--- src/rtl/vga_scan_engine.sv ---
// VGA scan engine: pixel-tick divider, h/v scan counters, frame-buffer read addressing
// with power-of-two pixel replication, and a registered sync/draw/pixel output stage.
module vga_scan_engine #(
   parameter int H_ACTIVE    = 640,
   parameter int H_FP        = 16,
   parameter int H_SYNC      = 96,
   parameter int H_BP        = 48,
   parameter int V_ACTIVE    = 480,
   parameter int V_FP        = 10,
   parameter int V_SYNC      = 2,
   parameter int V_BP        = 33,
   parameter int CLK_DIV     = 2,
   parameter int SCALE_SHIFT = 1,
   parameter int COLOR_BITS  = 3,
   parameter int MEM_LAT     = 1,
   parameter bit HS_POL      = 1'b0,
   parameter bit VS_POL      = 1'b0,
   localparam int X_AW       = $clog2(H_ACTIVE >> SCALE_SHIFT),
   localparam int Y_AW       = $clog2(V_ACTIVE >> SCALE_SHIFT),
   localparam int ADDR_W     = X_AW + Y_AW
) (
   input  logic                  clk50,
   input  logic                  reset,
   input  logic                  enable,
   output logic [ADDR_W-1:0]     mem_addr,
   input  logic [COLOR_BITS-1:0] mem_data,
   output logic [COLOR_BITS-1:0] pixel,
   output logic                  draw,
   output logic                  hSync,
   output logic                  vSync,
   output logic                  frame_start
);

   localparam int H_TOTAL  = H_ACTIVE + H_FP + H_SYNC + H_BP;
   localparam int V_TOTAL  = V_ACTIVE + V_FP + V_SYNC + V_BP;
   localparam int HW       = $clog2(H_TOTAL);
   localparam int VW       = $clog2(V_TOTAL);
   localparam int TW       = (CLK_DIV > 1) ? $clog2(CLK_DIV) : 1;
   localparam int HS_START = H_ACTIVE + H_FP;
   localparam int HS_END   = H_ACTIVE + H_FP + H_SYNC;
   localparam int VS_START = V_ACTIVE + V_FP;
   localparam int VS_END   = V_ACTIVE + V_FP + V_SYNC;

   logic [TW-1:0]   tick_cnt;
   logic            tick;
   logic [HW-1:0]   h_cnt, h_next;
   logic [VW-1:0]   v_cnt, v_next;
   logic [X_AW-1:0] x_next;
   logic [Y_AW-1:0] y_next;
   logic            active_next;
   logic            draw_cur;
   logic            hs_cur;
   logic            vs_cur;

   assign tick = (tick_cnt == TW'(CLK_DIV - 1));

   always_comb begin
      h_next = h_cnt;
      v_next = v_cnt;
      if (h_cnt == HW'(H_TOTAL - 1)) begin
         h_next = '0;
         v_next = (v_cnt == VW'(V_TOTAL - 1)) ? '0 : v_cnt + 1'b1;
      end else begin
         h_next = h_cnt + 1'b1;
      end
   end

   // Replication: the memory sees the scan position divided by 2**SCALE_SHIFT.
   assign x_next      = X_AW'(h_next >> SCALE_SHIFT);
   assign y_next      = Y_AW'(v_next >> SCALE_SHIFT);
   assign active_next = (h_next < HW'(H_ACTIVE)) && (v_next < VW'(V_ACTIVE));

   assign draw_cur = (h_cnt < HW'(H_ACTIVE)) && (v_cnt < VW'(V_ACTIVE));
   assign hs_cur   = (h_cnt >= HW'(HS_START)) && (h_cnt < HW'(HS_END));
   assign vs_cur   = (v_cnt >= VW'(VS_START)) && (v_cnt < VW'(VS_END));

   always_ff @(posedge clk50) begin
      if (!reset || !enable) begin
         tick_cnt    <= '0;
         h_cnt       <= '0;
         v_cnt       <= '0;
         mem_addr    <= '0;
         pixel       <= '0;
         draw        <= 1'b0;
         hSync       <= ~HS_POL;
         vSync       <= ~VS_POL;
         frame_start <= 1'b0;
      end else begin
         tick_cnt    <= tick ? '0 : tick_cnt + 1'b1;
         frame_start <= tick && (h_cnt == '0) && (v_cnt == '0);
         if (tick) begin
            h_cnt <= h_next;
            v_cnt <= v_next;
            // Address leads the counters by one pixel period so data is ready at the next tick.
            if (active_next)
               mem_addr <= {y_next, x_next};
            draw  <= draw_cur;
            pixel <= draw_cur ? mem_data : '0;
            hSync <= hs_cur ? HS_POL : ~HS_POL;
            vSync <= vs_cur ? VS_POL : ~VS_POL;
         end
      end
   end

endmodule

--- config.mk ---
export PLATFORM = ihp-sg13g2
export DESIGN_NAME = vga_scan_engine
export DESIGN_NICKNAME = d
export VERILOG_FILES = /design/src/rtl/vga_scan_engine.sv
export SDC_FILE = /design/constraint.sdc
export NUM_CORES = 1
export LEC_CHECK = 0
export ABC_AREA = 1
export BUFFER_PORTS_ARGS = -buffer_cell sg13g2_buf_4
export CORE_MARGIN = 25
export CORE_UTILIZATION = 30
export CTS_CLUSTER_DIAMETER = 50
export DETAILED_ROUTE_END_ITERATION = 8
export HOLD_SLACK_MARGIN = 0.03
export PLACE_DENSITY_LB_ADDON = 0.12
export SYNTH_ARGS = -nofsm -noshare
export SYNTH_HDL_FRONTEND = slang
export SYNTH_SLANG_ARGS = --single-unit
export TNS_END_PERCENT = 1
--- constraint.sdc ---
create_clock -name clk50 -period 1.85 [get_ports clk50]
set_input_delay 0 -clock clk50 [delete_from_list [all_inputs] [get_ports clk50]]
set_output_delay 0 -clock clk50 [all_outputs]
set_load 0.01 [all_outputs]
==> summary.txt, run 1 <==
Run status
  • Outcome: completed

STA
  • Crit share post-route: 0.898
  • RSZ-0062 raised after global routing: yes
  • Final setup viols: 0
  • PnR worst setup slack: 0.189 ns
  • Achievable Freq: 602 MHz
  • Slew HR: 0.888
  • Period minus WS final: 1.66 ns
  • Final Max Slew Viols: 0
  • Worst-margin pin slew: 0.281 ns
  • Max-fanout violation count: 0
  • Worst-case clock skew: 0.00784 ns
  • Hold Fails Final Rpt: 0

CTS
  • Clock Path Buffers: 2
  • Clock root buffer: buf_4
  • Clk pin slew, worst setup/hold paths: 0.05 ns
  • CTS tree: done
  • Insertion delay to the later sink of the worst-skew pair: 0.23 ns
  • CTS Sinks: 45
  • Htree depth: 3
  • TritonCTS Buffers: 9

Critical path
  • CP Capture Type: flip-flop
  • Crit Path Max Fanout: 8
  • Reg2reg setup slack: 0.19 ns
  • CP endpoint: mem_addr[11]
  • FF-to-FF End: mem_addr[11]
  • Crit Path Category: flip-flop to flip-flop
  • Worst setup SP type: flip-flop
  • Worst-case reg-to-reg path depth: 14
  • CP Data Required Time: 1.97 ns
  • CP Data Arrival Time: 1.78 ns
  • RR Startpoint: h_cnt[8]
  • Worst setup path start: h_cnt[8]

Power
  • Maximum VDD drop: 6520 uV
  • Leak pwr: 557 nW
  • P per Cell Area: 339 nW/um2

Detailed routing
  • Final ANT Viol Nets: 0
  • WL/cell: 20.2 um
  • DRT Pass-1 Iters: 4
  • DRC: 0
  • Routed wl Metal4: 60 um
  • WL Metal2: 4670 um
  • Vias: 2081
  • Avg Vias per Cell: 4.98
  • Post-Route WL: 8450 um
  • Metal3 Routed Length: 3710 um
  • 1st-iter DRT viols: 90

Die
  • Die X: 172 um
  • Core Box Area: 14200 um2
  • Initial Util: 0.314
  • Tapcells: 0
  • Die H: 172 um
  • FP Rows: 31
  • Die ar.: 29600 um2
  • IO Count: 30

Synthesis
  • Synth Register Bits: 45
  • Seq/Total Area, Yosys: 0.494
  • Cell count after synthesis: 309
  • Avg Inst Size Synth: 14.4 um2
  • Yosys top cell area share: 0.494
  • Unique masters post-synth: 27
  • Top cells by area, synth: dfrbpq_1 49%, nand2_1 11%, nand3_1 6.5%, nor2_2 5.6%, o21ai_1 4.9%
  • Post-synthesis instance area: 4460 um2
  • Synth warn: 1
  • Synth area leader: dfrbpq_1

GRT
  • Global-route wire length before repair: 13500 um
  • Largest net degree at the start of global routing: 9
  • Overflow after GRT: 0
  • GRT Total Usage: 0.0413
  • Vias in the first global route: 2152
  • Initial antenna violation count: 0

Place
  • IO Port Bufs: 29
  • HPWL after DPL: 6810 um
  • Routability cong.: 0.456
  • Worst slack at placement: 0.0934 ns

Job
  • Max-Cap Viols: 0

Finish
  • Share of cells above drive strength 1: 0.189
  • Core Util, Final: 0.390
  • Syn-to-layout area delta: 24.4%
  • Ant. Diodes: 0
  • Fin nets: 423

Min path
  • Min-Delay Path Class: input port to flip-flop
  • WHS Path Cells: 3
==> metrics by stage <==
stage	instances	cell area [um2]	power (mW)	setup TNS [ns]	hold slack, ns
floorplan	353	4780	1.44	0	0.111
CTS	416	5520	1.91	0	0.0589
global route	418	5550	1.97	-0.00223	0.0813
finish	418	5550	1.88	0	0.0608
detailed placement	399	5300	1.49	0	0.175
global placement	399	5300	1.49	0	0.175
==> cell usage after synthesis <==
library cell and instances:
nor3_2 3, nand4_1 5, dfrbpq_1 45, a22oi_1 2, nand2_2 3, o21ai_1 24
nand2b_1 1, nor2b_1 5, buf_16 1, buf_8 1, nor4_1 6, inv_2 2
buf_2 1, tiehi 1, buf_1 6, nand2_1 68, nand3_1 32, a21oi_1 7
xnor2_1 4, buf_4 1, nor2_1 23, inv_1 38, nor3_1 4, inv_4 1
a21oi_2 1, nor2_2 23, nand3b_1 1
==> worst min-delay path by stage <==
stage                      startpoint       end  slack (ns)
after floorplan           mem_data[0]  pixel[0]        0.11
after global placement    mem_data[0]  pixel[0]        0.17
after detailed placement  mem_data[0]  pixel[0]        0.18
after CTS                      enable      tick        0.06
after global routing           enable      tick        0.08
final                          enable      tick        0.06
==> logic make-up after synthesis <==
family                    synth area share
AOI/OAI and AO/OA                   0.0712
other                              0.00163
and+or+nand+nor                      0.338
DFF                                  0.494
xor gates and xnor gates            0.0130
buffers and inverters               0.0826
==> worst max-delay path, stage by stage (launching register included) <==
cell	delay, ns
dfrbpq_2	0.23
nand2_2	0.08
nor3_2	0.13
inv_1	0.06
nor2_2	0.06
nand3_1	0.16
nor3_2	0.17
nand2_2	0.07
nand2_1	0.04
nand3_1	0.11
buf_2	0.13
buf_2	0.11
nand3_1	0.05
nand2_1	0.07
nor2_2	0.05
==> metal layers <==
metal / part of all wire / track usage / vias up
Metal1: - / - / 1201
Metal2: 0.55 / 0.101 / 870
Metal3: 0.44 / 0.0678 / 10
Metal4: 0.0071 / 0 / 0
Metal5: 0 / 0 / -
==> report_power, final <==
group	total, mW	internal (mW)	switching [mW]
sequential	1.34	1.33	0.00839
clock	0.407	0.184	0.222
combinational	0.136	0.0604	0.0757
==> final cells by class <==
cell class / instances / area [um2]
timing repair buffer: 63 / 749
clock inverter: 3 / 16.3
clock buffer: 9 / 131
fill: 956 / 8680
tie: 45 / 327
sequential: 45 / 2210
inverter: 41 / 232
multi-input combinational: 212 / 1890
==> sequential cells by signal (all words and copies together) (netlist names) <==
signal and cells:
tick 1, hSync 1, mem_addr 17, h_cnt 10
draw 1, pixel 3, vSync 1, frame_start 1
v_cnt 10
==> cells in the final DEF (no fill, tap or decap), drive strengths merged <==
cell         count
a21oi            8
a22oi            2
buf             67
dfrbpq          45
dlygate4sd3      5
inv             44
nand2           71
nand2b           1
nand3           32
nand3b           1
nand4            5
nor2            46
nor2b            5
nor3             7
nor4             6
o21ai           24
tiehi           45
xnor2            4
==> timing repair <==
| item | CTS | global route |
|---|---|---|
| hold buffers | 5 | 0 |
| endpoints found under the setup margin | 0 | 16 |
| hold endpoints to repair | 5 | 0 |
| resized for setup | 0 | 5 |
| setup buffers | 0 | 2 |
(Power assumes the default switching activity.)
==> inputs of run 2 (changes only) <==
--- a/config.mk
+++ b/config.mk
@@ -7,6 +7,8 @@
 export LEC_CHECK = 0
 export ABC_AREA = 1
 export BUFFER_PORTS_ARGS = -buffer_cell sg13g2_buf_4
+export CELL_PAD_IN_SITES_DETAIL_PLACEMENT = 1
+export CELL_PAD_IN_SITES_GLOBAL_PLACEMENT = 1
 export CORE_MARGIN = 25
 export CORE_UTILIZATION = 30
 export CTS_CLUSTER_DIAMETER = 50
==> summary.txt, run 2 (synthesis gave the netlist of run 1 again) <==
Run status
  • Outcome: completed

STA
  • Max-fanout violation count: 0 (unchanged)
  • Achievable Freq: 593 MHz (-1.5%)
  • PnR worst setup slack: 0.164 ns (-0.0245 ns)
  • Hold Fails Final Rpt: 0 (unchanged)
  • Slew HR: 0.900 (+0.0124)
  • Final setup viols: 0 (unchanged)
  • Worst-case clock skew: 0.00535 ns (-0.00250 ns)
  • Worst-margin pin slew: 0.250 ns (-0.0311 ns)
  • Hold_ws: 0.115 ns (+0.0544 ns)
  • Crit share post-route: 0.911 (+0.0132)
  • Period minus WS final: 1.69 ns (+0.0245 ns)
  • Final Max Slew Viols: 0 (unchanged)

GRT
  • Metal4 usage: 0 (unchanged)
  • Largest net degree at the start of global routing: 9 (unchanged)
  • GR peak layer: Metal2
  • Metal2 Track Usage GR: 0.115 (+0.0141)
  • Initial antenna violation count: 0 (unchanged)
  • Overflow after GRT: 0 (unchanged)
  • Global-route wire length before repair: 15000 um (+12%)
  • Vias in the first global route: 2393 (+11%)
  • GRT Total Usage: 0.0455 (+0.00414)
  • GR Layer Usage Metal3: 0.0715 (+0.00370)

Detailed routing
  • Avg Vias per Cell: 5.06 (+1.6%)
  • 1st-iter DRT viols: 56 (-38%)
  • Final ANT Viol Nets: 0 (unchanged)
  • DRC: 0 (unchanged)
  • Post-Route WL: 9220 um (+9.1%)
  • WL/cell: 21.6 um (+7.1%)
  • Vias: 2154 (+3.5%)
  • DRT Pass-1 Iters: 4 (unchanged)

CTS
  • Clk pin slew, worst setup/hold paths: 0.05 ns (about the same)
  • Insertion delay to the later sink of the worst-skew pair: 0.24 ns (about the same)
  • Htree depth: 3 (unchanged)
  • TritonCTS Buffers: 9 (unchanged)
  • Clock root buffer: buf_4
  • Clock Path Buffers: 2 (unchanged)
  • CTS Sinks: 45 (unchanged)
  • CTS tree: done

Critical path
  • Worst setup path start: h_cnt[7]
  • CP Capture Type: flip-flop
  • Crit Path Category: flip-flop to flip-flop
  • RR Startpoint: h_cnt[7]
  • CP max stage cell: dfrbpq_2
  • Cell mode on critical path: nand3_1
  • Cell Chain, Critical Path: inv_2 > nand2_2 > nor3_2 > inv_1 > nor2_2 > nand3_1 > nor3_2 > nand2_2 > nand2_1 > nand3_1 > buf_1 > buf_4 > nand3_1 > nand2_1 > nor2_2
  • Worst stage delay on the critical path: 0.21 ns (-0.02 ns)
  • Worst setup SP type: flip-flop
  • Crit Path Max Fanout: 8 (unchanged)
  • CP Data Required Time: 1.97 ns (about the same)
  • CP Data Arrival Time: 1.80 ns (+0.02 ns)
  • CP top delay family: simple AND/OR/NAND/NOR gates
  • Buf/Inv on CP: 4 (+1)

Place
  • Routability cong.: 0.454 (-0.53%)
  • IO Port Bufs: 29 (unchanged)
  • Dpl cells: 401 (+0.50%)
  • HPWL after DPL: 7400 um (+8.7%)
  • Worst slack at placement: 0.0636 ns (-0.0297 ns)

Finish
  • Share of cells above drive strength 1: 0.195 (+0.00584)
  • Largest registers: mem_addr (17), h_cnt (10), v_cnt (10)
  • Fin nets: 431 (+1.9%)
  • Layout Cells excl Fill: 426 (+1.9%)
  • Ant. Diodes: 0 (unchanged)
  • Syn-to-layout area delta: 26.5%
  • Most flops, register: mem_addr
  • Commonest non-fill, non-tap cell in the layout: nand2_1
  • Largest register FFs: 17 (unchanged)
  • Fillers: 1055 (+10%)
  • Most frequent cells in the layout: 66 x nand2_1, 45 x tiehi, 41 x inv_1, 41 x buf_4, 41 x dfrbpq_1

Die
  • Die H: 172 um (unchanged)
  • Core Box Area: 14200 um2 (unchanged)
  • FP Rows: 31 (unchanged)
  • Tapcells: 0 (unchanged)
  • IO Count: 30 (unchanged)
  • Die X: 172 um (unchanged)
  • Initial Util: 0.314 (unchanged)
  • Die ar.: 29600 um2 (unchanged)

Power
  • Final Power: 1.90 mW (+1.0%)
  • P per Cell Area: 337 nW/um2 (-0.64%)
  • Maximum VDD drop: 4240 uV (-35%)
  • Leak pwr: 522 nW (-6.3%)

Min path
  • Min-Delay Path Class: input port to flip-flop
  • HP Start: enable

Job
  • Max-Cap Viols: 0 (unchanged)
## run 2: path summary, 6_finish.rpt
| path | endpoint | slack (ns) | depth (start not counted) |
|---|---|---|---|
| worst max-delay path | mem_addr[5] | 0.16 | 15 |
| worst min-delay path | v_cnt[9] | 0.12 | 5 |
| worst max register to register | mem_addr[5] | 0.16 | 15 |
| worst min register to register | pixel[0] | 0.30 | 2 |
## run 2: cell type report
type                       instances  area, um2  area share
clock buffer                       9        131      0.0232
clock inverter                     3       16.3     0.00289
inverter                          41        232      0.0412
multi-input combinational        212       1900       0.337
sequential                        45       2210       0.392
tie                               45        327      0.0579
timing repair buffer              71        826       0.146
## run 2: report_power, final
| part | switching [mW] | internal [mW] |
|---|---|---|
| combinational | 0.0776 | 0.0673 |
| clock | 0.233 | 0.184 |
| sequential | 0.00862 | 1.33 |
## run 2: per-layer routing
| metal | wire length (um) | vias to the layer above |
|---|---|---|
| Metal1 | - | 1213 |
| Metal2 | 5260 | 931 |
| Metal3 | 3920 | 10 |
| Metal4 | 39 | 0 |
| Metal5 | 0 | - |
## run 2: worst reg2reg max path, stage by stage, from the launching register on
cell and delay (ns):
dfrbpq_2 0.21, inv_2 0.05, nand2_2 0.06, nor3_2 0.13, inv_1 0.07, nor2_2 0.07
nand3_1 0.18, nor3_2 0.17, nand2_2 0.07, nand2_1 0.04, nand3_1 0.11, buf_1 0.12
buf_4 0.10, nand3_1 0.05, nand2_1 0.07, nor2_2 0.05
## run 2: timing repair
item	in CTS	in global routing
resized for setup	0	8
hold buffers	5	0
endpoints found under the hold margin	5	0
setup buffers	0	8
endpoints found under the setup margin	0	17
## run 2: metrics by stage
stage                     instance area [um2]  setup TNS (ns)  utilization
final                                    5640               0        0.397
after global routing                     5640         -0.0963        0.397
after CTS                                5540               0        0.390
after detailed placement                 5320               0        0.374
after global placement                   5320               0        0.374
after floorplan                          4780               0            -
